[config.mk]
export PLATFORM = ihp-sg13g2
export DESIGN_NAME = thread_sched
export DESIGN_NICKNAME = d
export VERILOG_FILES = /design/src/rtl/thread_sched.sv
export SDC_FILE = /design/constraint.sdc
export NUM_CORES = 1
export LEC_CHECK = 0
export ABC_AREA = 1
export BUFFER_PORTS_ARGS = -buffer_cell sg13g2_buf_2
export CORE_UTILIZATION = 44
export CTS_BUF_LIST = sg13g2_buf_8
export CTS_CLUSTER_SIZE = 7
export DETAILED_ROUTE_END_ITERATION = 8
export PLACE_DENSITY_LB_ADDON = 0.25
export SYNTH_ARGS = -nofsm -noshare
export SYNTH_HDL_FRONTEND = slang
export SYNTH_SLANG_ARGS = --single-unit
[constraint.sdc]
create_clock -name clk -period 2.9 [get_ports clk]
set_input_delay 0.435 -clock clk [delete_from_list [all_inputs] [get_ports clk]]
set_output_delay 0.435 -clock clk [all_outputs]
set_load 0.01 [all_outputs]
[src/rtl/thread_sched.sv]
`default_nettype none
// thread_sched: 8-thread round-robin fetch scheduler tracking DEAD/RUN/SLEEP/MISS per thread.
// Optional fetch-idle counter built only when THREAD_SCHED_PERF_EN is defined.
module thread_sched (
   input  logic        clk,
   input  logic        rst_n,
   input  logic        kill,
   input  logic        sleep,
   input  logic        d_miss,
   input  logic [2:0]  trd_wb,
   input  logic        miss_done,
   input  logic [2:0]  miss_trd,
   input  logic        wake,
   input  logic [2:0]  wake_trd,
   input  logic        spawn,
   input  logic [2:0]  spawn_trd,
   input  logic        stall,
   output logic [2:0]  trd_if,
   output logic        if_valid,
   output logic [7:0]  run_mask,
   output logic [15:0] idle_cnt
);

   typedef enum logic [1:0] {
      ST_DEAD  = 2'b00,
      ST_RUN   = 2'b01,
      ST_SLEEP = 2'b10,
      ST_MISS  = 2'b11
   } thr_st_t;

   thr_st_t    r_st  [8];
   thr_st_t    w_nst [8];
   logic [7:0] w_nrun;
   logic [2:0] r_trd;
   logic [2:0] w_trd_nxt;
   logic [2:0] w_cand;
   logic       r_vld;
   logic       w_vld_nxt;
   logic       w_wb_any;

   assign w_wb_any = kill | d_miss | sleep;

   // A writeback event on a thread masks any miss_done/wake/spawn aimed at it.
   always_comb begin
      for (int i = 0; i < 8; i++) begin
         w_nst[i] = r_st[i];
         if (w_wb_any && (trd_wb == 3'(i))) begin
            if (r_st[i] == ST_RUN) begin
               if (kill)
                  w_nst[i] = ST_DEAD;
               else if (d_miss)
                  w_nst[i] = ST_MISS;
               else
                  w_nst[i] = ST_SLEEP;
            end
         end else begin
            if (miss_done && (miss_trd == 3'(i)) && (r_st[i] == ST_MISS))
               w_nst[i] = ST_RUN;
            if (wake && (wake_trd == 3'(i)) && (r_st[i] == ST_SLEEP))
               w_nst[i] = ST_RUN;
            if (spawn && (spawn_trd == 3'(i)) && (r_st[i] == ST_DEAD))
               w_nst[i] = ST_RUN;
         end
      end
   end

   always_comb begin
      w_nrun = '0;
      for (int i = 0; i < 8; i++)
         w_nrun[i] = (w_nst[i] == ST_RUN);
   end

   // Scan downward so the nearest RUN thread after r_trd wins; offset 8 wraps to r_trd itself.
   always_comb begin
      w_trd_nxt = r_trd;
      w_vld_nxt = 1'b0;
      w_cand    = r_trd;
      if (stall) begin
         w_vld_nxt = w_nrun[r_trd];
      end else begin
         for (int k = 8; k >= 1; k--) begin
            w_cand = r_trd + 3'(k);
            if (w_nrun[w_cand]) begin
               w_trd_nxt = w_cand;
               w_vld_nxt = 1'b1;
            end
         end
      end
   end

   always_ff @(posedge clk or negedge rst_n) begin
      if (!rst_n) begin
         for (int i = 0; i < 8; i++)
            r_st[i] <= (i == 0) ? ST_RUN : ST_DEAD;
         r_trd <= 3'd0;
         r_vld <= 1'b1;
      end else begin
         for (int i = 0; i < 8; i++)
            r_st[i] <= w_nst[i];
         r_trd <= w_trd_nxt;
         r_vld <= w_vld_nxt;
      end
   end

   always_comb begin
      run_mask = '0;
      for (int i = 0; i < 8; i++)
         run_mask[i] = (r_st[i] == ST_RUN);
   end

   assign trd_if   = r_trd;
   assign if_valid = r_vld;

`ifdef THREAD_SCHED_PERF_EN
   logic [15:0] r_idle;

   always_ff @(posedge clk or negedge rst_n) begin
      if (!rst_n)
         r_idle <= 16'h0000;
      else if (!r_vld && (r_idle != 16'hFFFF))
         r_idle <= r_idle + 16'd1;
   end

   assign idle_cnt = r_idle;
`else
   assign idle_cnt = 16'h0000;
`endif

endmodule
`default_nettype wire

* Yosys cells after proc, flatten, opt, wreduce, memory -nomap -nowiden
Cells that the tools add are included.
Storage, ports and cells: register bits after elaboration 20, input bits 21, logic and storage cells 232, output and inout bits 28
Operators by class: order comparisons 8, muxes and demuxes 74, bitwise operators 3, reductions and logical operators 70, equal/unequal tests 60, add/sub/neg operators 7
Operators by type and width (count):
- $mux 2 | 41
- $logic_and 1x1->1 | 56
- $eq 3x3->1 const B | 16
- $eq 2x1->1 const B | 16
- $eq 2x2->1 const B | 16
- $lt 3x4->1 const B | 8
- $bmux 1 s3 | 8
- $eq 3x2->1 const B | 8
- $mux 3 | 7
- $mux 1 | 18
- $logic_not 2->1 | 8
- $add 3x3->3 const B | 4
- $eq 3x1->1 const B | 4
- $logic_not 3->1 | 4
- $reduce_bool 7->1 | 1
- $add 3x2->3 const B | 2
- $add 3x1->3 const B | 1
- $or 1x1->1 | 2
- $reduce_and 2->1 | 1
- $not 1->1 | 1

* Longest topological paths before layout
Gate-level depths: netlist of run 1.
depth in word-level cells 19, depth in mapped cells 19, gate-level depth less buffers 19

* Least setup slack after synthesis of run 1
OpenSTA, ideal clock, no wires.
path type input to register, start point input d_miss, end point register r_trd[0], in the netlist trd_if[0], data required time 2.777 ns, path slack 1.326 ns, path buffers 0, setup time 0.123 ns, data arrival time 1.451 ns, stages 17, cell sequence nor2_2 > nand2_2 > nand2_2 > nor2_2 > nand2_1 > nand2_1 > nor2_2 > nand2_2 > nand3_1 > nand2_2 > nand2_2 > nand2_2 > nand2_2 > nor2_2 > a21oi_2 > nand2_1 > xnor2_1
Between the ends: longest elaborated chain between the ends 13, elaborated cells between the ends (all ways) 58, classes of those cells eq/ne (8); mux (38); bitwise (2); reduce/logical (10)
Ends and longest elaborated chain:
- from (decl) | RTL line 9 | input logic d_miss,
- $mux 1 / $or 1x1->1 (equally long branches) | RTL line 51, 41
- $mux 2 / $or 1x1->1 (equally long branches) | RTL line 49, 41
- $mux 2 / $logic_and 1x1->1 (equally long branches) | RTL line 48, 47
- $mux 2 | RTL line 47 | if (w_wb_any && (trd_wb == 3'(i))) begin
- $eq 2x1->1 | RTL line 70 | w_nrun[i] = (w_nst[i] == ST_RUN);
- $bmux 1 s3 | RTL line 83 | if (w_nrun[w_cand]) begin
- $mux 1 (not written as such) | RTL line 83
- $mux 3 (6 in series) | RTL line 83
- to (signal assigned) | RTL line 100 | r_trd <= w_trd_nxt;
- to (decl) | RTL line 34 | logic [2:0] r_trd;
Several ways; a longest one is shown, not always the timed one. The select of a mux whose other input is x is not followed. A chain may end at the register's enable or synchronous reset.

* Worst setup path in the final report of run 1
start point input kill, end point register r_trd[0], in the netlist trd_if[0]
Between the ends: longest elaborated chain between the ends 13, elaborated cells between the ends (all ways) 57, classes of those cells eq/ne (8); mux (37); bitwise (2); reduce/logical (10)
Ends and longest elaborated chain:
- from (decl) | RTL line 7 | input logic kill,
- $or 1x1->1 (2 in series) | RTL line 41 | assign w_wb_any = kill | d_miss | sleep;
- $logic_and 1x1->1 | RTL line 47
- $mux 2 | RTL line 47
- $eq 2x1->1 | RTL line 70
- $bmux 1 s3 | RTL line 83
- $mux 1 (not written as such) | RTL line 83
- $mux 3 (6 in series) | RTL line 83
Several ways; a longest one is shown, not always the timed one. The select of a mux whose other input is x is not followed.

==> impl_summary.txt, run 1 <==
----------------------------------------------------
[Timing]
  Final hold violation count ... 0
  Final period util ... approximately 64%
  Fmax ... around 540 MHz
  Total setup violations reported at the end of the flow ... 0
  Clock period minus worst slack ... between 1500 and 2000 ps
  Smallest hold slack ... ~330 ps
  Max-fanout violation count ... 0
  Unrepaired setup endpoints after global routing ... no
  Actual transition at the worst max-transition pin ... approximately 290 ps
  Clock tree skew after final layout ... 1.35 ps
  Max Transition Viols Final ... 0
  Worst-case headroom to the max-slew limit ... about nine tenths
  Post-Route Setup TNS ... 0 ps

[Placed design]
  Gp weighted congestion ... 0.477
  PortBufs ... 32
  HPWL Detailed ... ~7.0 mm

[Layout]
  Area taken by flip-flops and latches ... between 900 and 1000 sq um
  Net count reported at finish ... roughly 440
  Area delta synth->final ... 10.4%
  Fillcell total ... 559
  Count of antenna diodes in the layout ... 0
  Multi-input gate area in the final layout ... 2450 sq um
  Ratio of cells with drive above 1 in the final layout ... between 20% and 30%

[Power]
  Leakage power total ... ~270 nW
  Power per Cell Area ... ~500 nW/um^2
  Peak VDD IR ... 19.4 mV

[Logic synthesis]
  Proportion of synthesized chip area in sequential cells ... roughly a quarter
  Number of flip-flops and latches in the synthesized netlist ... 20
  Netlist area before placement ... approximately 4000 sq um
  Synth Area per Inst ... between 10 and 15 sq um
  Synthesized netlist cell count ... 373
  Count of synthesis-stage warnings from yosys ... 1
  Cell variety after synth ... 22

[Setup path]
  Worst path arrival time ... roughly 1900 ps
  Critical path capture point type ... register
  Crit-path max FO ... 7
  Launching element type of the critical path ... input port
  Start-to-end type of the worst setup path ... in -> reg
  Critical Path RT ... a little under 3000 ps
  Reg2reg path depth ... 11

[Floorplan]
  Tapcell Cnt ... 0
  Top-Level Pins ... 49
  Horizontal die dimension ... around 130 um
  Y dimension of the die ... approximately 130 um
  Area of the core ... 8490 sq um
  Initial core utilization ... between 40% and 50%
  Full die area ... around 17000 sq um
  Row count ... 24

[Clock tree]
  CTS sink count ... 20
  Post-CTS Setup Bufs ... 0
  CTS tree ... done
  Buffer cell driving the clock tree root ... sg13g2_buf_8
  Worst-path clk slew ... around 30 ps
  Insertion delay of the later-clocked pin in the worst-skew pair ... between 100 and 150 ps
  Deepest clock path buffer count ... 2
  Cts repair resizes ... 0
  TritonCTS buffer count ... 5
  Hold Buf Count CTS ... 0
  H-tree depth reported by CTS ... 2

[Drt]
  Number of remaining DRC errors ... 0
  Ratio of routed vias to standard cells ... 5.63
  Remaining antenna violation count ... 0
  DR vias ... 2319
  Wire length per cell after detailed routing ... 20.0 um
  Drt initial violations ... between 100 and 150
  Routed WL ... ~8 mm
  Pre-Repair DR Iteration Count ... 4

[Global route]
  Number of global-route vias before repair ... about 2300
  Grt ovf ... 0
  Overall Global Routing Usage ... under 10%
  Global-route wire length before repair ... about 13 mm
  Initial antenna violation count ... 0
  Pin count of the biggest net entering global routing ... 9

[Hold path]
  Number of cells on the worst hold path ... 2
  Hold WC Path Type ... reg -> reg

[Status]
  Status ... finished clean

[Job]
  Number of violations of the max-capacitance limit ... 0

----------------------------------------------------
## final cells by class
type                    instances  share of cell area [%]
multi-input cells             281                    57.0
clock buffers                   5                    2.75
inverters                      53                    7.10
flip-flops and latches         20                    22.8
tie cells                      16                    2.71
repair buffers                 37                    7.61
## registers in the layout, indices dropped and copies added, names as in the netlist
signal,cells
if_valid,1
r_st,16
trd_if,3
## through the flow
step | instances | util (%) | setup slack [ps] | power, mW | instance area [sq um]
finish | 412 | 50.5 | 1040 | 2.15 | 4290
global placement | 407 | 49.1 | 903 | 1.94 | 4170
detailed placement | 407 | 49.1 | 918 | 1.95 | 4170
floorplan | 388 | - | 1330 | 1.66 | 4000
global route | 412 | 50.5 | 919 | 2.34 | 4290
CTS | 412 | 50.5 | 1060 | 2.15 | 4290
## power by group
part	switching [mW]	internal [mW]	total [mW]
Sequential	0.0890	0.568	0.657
Combinational	0.826	0.473	1.30
Clock	0.0687	0.127	0.196
## cells in the final DEF (no fill, tap or decap), types with 2 or more instances in the layout
master           count
sg13g2_nand2b_1      2
sg13g2_nor2_1       44
sg13g2_a21oi_1      15
sg13g2_buf_8         5
sg13g2_o21ai_1      12
sg13g2_xnor2_1       3
sg13g2_nor2_2       22
sg13g2_nor2b_1      17
sg13g2_nor2b_2       3
sg13g2_inv_1        50
sg13g2_dfrbpq_1     20
sg13g2_nand2_2      23
sg13g2_nand2_1      81
sg13g2_buf_2        32
sg13g2_inv_2         2
sg13g2_nand3_1      56
sg13g2_buf_1         5
sg13g2_tielo        16
## Yosys cell counts
| library cell | number | area (sq um) |
|---|---|---|
| sg13g2_a21oi_1 | 15 | 136 |
| sg13g2_a21oi_2 | 1 | 14.5 |
| sg13g2_buf_1 | 16 | 116 |
| sg13g2_buf_2 | 1 | 9.07 |
| sg13g2_buf_8 | 1 | 23.6 |
| sg13g2_dfrbpq_1 | 20 | 980 |
| sg13g2_inv_1 | 50 | 272 |
| sg13g2_inv_2 | 2 | 14.5 |
| sg13g2_inv_8 | 1 | 18.1 |
| sg13g2_nand2_1 | 81 | 588 |
| sg13g2_nand2_2 | 23 | 250 |
| sg13g2_nand2b_1 | 2 | 18.1 |
| sg13g2_nand3_1 | 56 | 508 |
| sg13g2_nand3b_1 | 1 | 12.7 |
| sg13g2_nor2_1 | 44 | 319 |
| sg13g2_nor2_2 | 22 | 240 |
| sg13g2_nor2b_1 | 17 | 154 |
| sg13g2_nor2b_2 | 3 | 38.1 |
| sg13g2_o21ai_1 | 12 | 109 |
| sg13g2_tielo | 1 | 7.26 |
| sg13g2_xnor2_1 | 3 | 43.5 |
| sg13g2_xor2_1 | 1 | 14.5 |
## critical path, stage by stage
cell and delay (ps):
sg13g2_buf_2 130, sg13g2_inv_8 40, sg13g2_nand2_2 80, sg13g2_inv_2 100, sg13g2_o21ai_1 80, sg13g2_nand2_1 50
sg13g2_nand2_1 100, sg13g2_nor2_2 90, sg13g2_nand2_1 80, sg13g2_nand3_1 50, sg13g2_nand2_1 100, sg13g2_nor2_2 100
sg13g2_nor2_2 80, sg13g2_nand2_1 50, sg13g2_nor2_2 40, sg13g2_a21oi_2 80, sg13g2_nand2_1 80, sg13g2_xnor2_1 90
## cells by family (layout without fill, tap and decap cells)
logic type             after synthesis  after routing  synth area share [%]
AND/OR/NAND/NOR                    249            249                  54.8
AO/OA/AOI/OAI                       28             28                  6.68
XOR/XNOR                             4              4                  1.49
buffers and inverters               71             95                  11.7
flip-flops                          20             20                  25.2
other                                1             16                 0.187
## path summary, 6_finish.rpt
check                           from  slack [ps]   endpoint
hold / removal             trd_if[1]         330  trd_if[1]
setup / recovery                kill        1040  trd_if[0]
max in group asynchronous      rst_n        1880    r_st[0]
hold reg to reg            trd_if[1]         330  trd_if[1]
min in group asynchronous      rst_n         530    r_st[6]
setup reg to reg           trd_if[0]        1310  trd_if[1]
## routing by layer
metal / global-route usage, % / wire [um] / part of all wire (%) / vias to the layer above
Metal5: 0 / 0 / 0 / -
Metal1: - / - / - / 1226
Metal3: 10.7 / 3450 / 42 / 65
Metal4: 0.144 / 376 / 4.6 / 0
Metal2: 17.6 / 4420 / 54 / 1028
Note: power is estimated with default switching activity, not from simulation.
==> run 2: changes to the inputs <==
Settings changed: ABC_AREA 1 to 0.
Clock period 2.9 ns to 1.6 ns, I/O delays scaled along.
==> run 2 against run 1 <==
Effect of this change: the flow now finishes with violations (negative setup slack); largest cell class unchanged; area after synthesis rose by 3.5%; sequential power up 75%; critical path type unchanged; total power grew 140%; non-clock buffer count increased by 179; sequential cell count is the same; final cell count up 25%; utilization up 19 points; critical endpoint is now trd_if[2].
==> impl_summary.txt, run 2 <==
----------------------------------------------------
[Placed design]
  Number of placed cells counting well taps ... 471
  PortBufs ... 32
  Gp weighted congestion ... 0.490
  Cell area reported after detailed placement ... between 5000 and 6000 sq um
  HPWL Detailed ... around 9 mm

[Logic synthesis]
  Predominant post-synthesis flop cell ... sg13g2_dfrbpq_1
  Most common library cells after synthesis ... sg13g2_o21ai_1, sg13g2_buf_1, sg13g2_nand2_1, sg13g2_nor3_1, sg13g2_dfrbpq_1
  Synth Area per Inst ... about 13 sq um
  Top area cells in the synthesized netlist ... sg13g2_dfrbpq_1, sg13g2_o21ai_1, sg13g2_mux4_1, sg13g2_mux2_1, sg13g2_nor3_1
  Count of synthesis-stage warnings from yosys ... 1
  Top-area cell type share of the netlist area ... between 20% and 30%
  Proportion of synthesized chip area in sequential cells ... between 20% and 30%
  Synthesized netlist cell count ... 310
  Netlist area before placement ... approximately 4000 sq um
  Cell variety after synth ... 36
  Most common cell in the synthesized netlist ... sg13g2_o21ai_1
  Cell type contributing the most total cell area after synthesis ... sg13g2_dfrbpq_1
  Number of flip-flops and latches in the synthesized netlist ... 20

[Floorplan]
  Row count ... 24
  Y dimension of the die ... 131 um
  Full die area ... 17100 sq um
  Top-Level Pins ... 49
  Horizontal die dimension ... 131 um
  Tapcell Cnt ... 0
  Initial core utilization ... 46.7%
  Area of the core ... between 8000 and 9000 sq um

[Layout]
  Ratio of cells with drive above 1 in the final layout ... approximately a fifth
  Final instance area ... around 6000 sq um
  Multi-input gate area in the final layout ... 2810 sq um
  Count of antenna diodes in the layout ... 0
  Final cell count without fillers ... about 500
  Most frequent cells in the layout ... sg13g2_buf_1, sg13g2_buf_2, sg13g2_o21ai_1
  Area taken by flip-flops and latches ... ~980 sq um
  Max reg flops ... 16
  Net count reported at finish ... 538
  Area delta synth->final ... 49.8%
  Biggest register ... r_st
  Fillcell total ... 444
  Most common cell after layout, fill and taps aside ... sg13g2_buf_1

[Power]
  Sw Share ... approximately two fifths
  Power per Cell Area ... 842 nW/um^2
  Proportion of power drawn by flip-flops and latches ... 22.7%
  Part of the total power dissipated in the clock network ... 7.4%
  P_sw ... between 2 and 2.5 mW
  Internal power ... approximately 3 mW
  Leakage power total ... roughly 200 nW
  Share of power burned in combinational logic ... between 60% and 70%
  Peak VDD IR ... between 10 and 15 mV

[Clock tree]
  Hold Buf Count CTS ... 0
  CTS tree ... done
  H-tree depth reported by CTS ... 2
  TritonCTS buffer count ... 5
  Worst-path clk slew ... around 30 ps
  Deepest clock path buffer count ... 2
  Buffer cell driving the clock tree root ... sg13g2_buf_8
  Insertion delay of the later-clocked pin in the worst-skew pair ... 150 ps
  CTS sink count ... 20

[Drt]
  Routed WL ... around 12 mm
  DR vias ... 3179
  Wire length per cell after detailed routing ... between 20 and 25 um
  Number of remaining DRC errors ... 0
  Ratio of routed vias to standard cells ... 6.17
  Pre-Repair DR Iteration Count ... 5
  Remaining antenna violation count ... 0
  Drt initial violations ... 312

[Job]
  Number of violations of the max-capacitance limit ... 0

[Timing]
  Worst-case headroom to the max-slew limit ... about 90%
  Unrepaired setup endpoints after global routing ... yes
  Final period util ... 122%
  Max-fanout violation count ... 0
  Smallest hold slack ... between 300 and 400 ps
  Max Transition Viols Final ... 0
  Actual transition at the worst max-transition pin ... roughly 250 ps
  Clock period minus worst slack ... 1950 ps
  Total setup violations reported at the end of the flow ... 5
  Fmax ... 513 MHz
  Clock tree skew after final layout ... 3.62 ps
  Final hold violation count ... 0
  Final worst slack ... -348 ps

[Setup path]
  Crit-path max FO ... 5
  Critical path capture point type ... register
  Start-to-end type of the worst setup path ... in -> reg
  Worst path arrival time ... about 2000 ps
  Top delay family on crit path ... compound AO/OA/AOI/OAI gates
  Cell-by-cell trace of the critical path ... buf_16 > or3_2 > nand4_1 > buf_2 > buf_2 > o21ai_1 > a22oi_1 > buf_1 > buf_1 > buf_8 > a21o_1 > a21oi_1 > a221oi_1 > nand3b_1 > a21oi_1 > o21ai_1
  Worst path max stage delay ... approximately 200 ps
  Crit path buffers/inverters ... 6
  Launching element type of the critical path ... input port
  Master of the slowest instance on the critical path ... sg13g2_or3_2
  Critical Path RT ... between 1500 and 2000 ps

[Status]
  Status ... finished with violations
  Violated checks ... negative setup slack

[Global route]
  Initial antenna violation count ... 0
  Global-route wire length before repair ... a little under 20 mm
  Metal3 layer usage reported by global route ... 14.1%
  Pin count of the biggest net entering global routing ... 9
  Overall Global Routing Usage ... 9.76%
  Most used routing layer in global routing ... Metal2
  Number of global-route vias before repair ... ~3000
  Grt ovf ... 0
  Metal4 Usage GRT ... 1.12%
  Metal2 track utilization from global routing ... roughly a quarter

[Hold path]
  Hold WC Path Type ... in -> reg

----------------------------------------------------
run 2: cell count changes in the layout (fill, tap and decap cells not counted), sizes merged, moves of 9 or more:
cell and change:
mux2 +12, inv -35, nand2b +14, nor3 +23
o21ai +24, buf +179, nor2 -46, nand3 -53
nand2 -82, a22oi +9, nor4 +13
run 2: power by group through the flow:
stage / Sequential (mW) / Clock, mW / Combinational, mW
CTS: 1.14 / 0.385 / 3.29
global route: 1.17 / 0.406 / 3.87
floorplan: 1.15 / 0 / 1.96
finish: 1.15 / 0.377 / 3.55
detailed placement: 1.14 / 0 / 3.03
global placement: 1.14 / 0 / 2.97
run 2: worst min-delay path, cell delays in order:
cell	delay [ps]
sg13g2_buf_2	60
sg13g2_a21oi_2	50
sg13g2_nand4_1	50
sg13g2_o21ai_1	50
run 2: cell type report:
type,instances,area share (%)
clock buffer,5,1.96
inverter,18,1.72
multi-input combinational,240,46.6
sequential,20,16.3
tie,16,1.93
timing repair buffer,216,31.6
run 2: kinds of logic after synthesis:
logic type | synth area share (%)
flip-flops | 24.4
AND/OR/NAND/NOR | 36.4
other | 0.180
XOR/XNOR | 1.08
multiplexers | 13.0
AO/OA/AOI/OAI | 16.0
buffers and inverters | 8.89
run 2: timing repair:
action,in CTS,in global routing
gates resized for setup,23,25
endpoints found under the setup margin,4,5
pin swaps,25,16
setup buffers,34,9
run 2: worst paths after layout:
kind / slack (ps) / cells past startpoint / from / to
worst max-delay path: -350 / 16 / sleep / trd_if[2]
worst min-delay path: 350 / 4 / stall / trd_if[2]
worst max register to register: -280 / 10 / r_st[7] / trd_if[0]
worst min register to register: 420 / 2 / r_st[7] / r_st[7]
max in group asynchronous: 790 / 3 / rst_n / r_st[4]
min in group asynchronous: 370 / 1 / rst_n / r_st[1]
run 2: metrics by stage:
| stage | util [%] | TNS, ps | total power [mW] | worst slack (ps) |
|---|---|---|---|---|
| final | 69.9 | -1570 | 5.07 | -348 |
| after global routing | 69.9 | -2090 | 5.44 | -466 |
| after CTS | 68.1 | -1290 | 4.82 | -293 |
| after floorplan | - | -839 | 3.12 | -244 |
| after detailed placement | 61.2 | -1860 | 4.17 | -537 |
| after global placement | 61.2 | -1650 | 4.12 | -521 |
run 2: metal layers:
metal / vias to the layer above / wire [um]
Metal1: 1528 / -
Metal2: 1439 / 5990
Metal5: - / 30
Metal4: 6 / 1060
Metal3: 206 / 5160
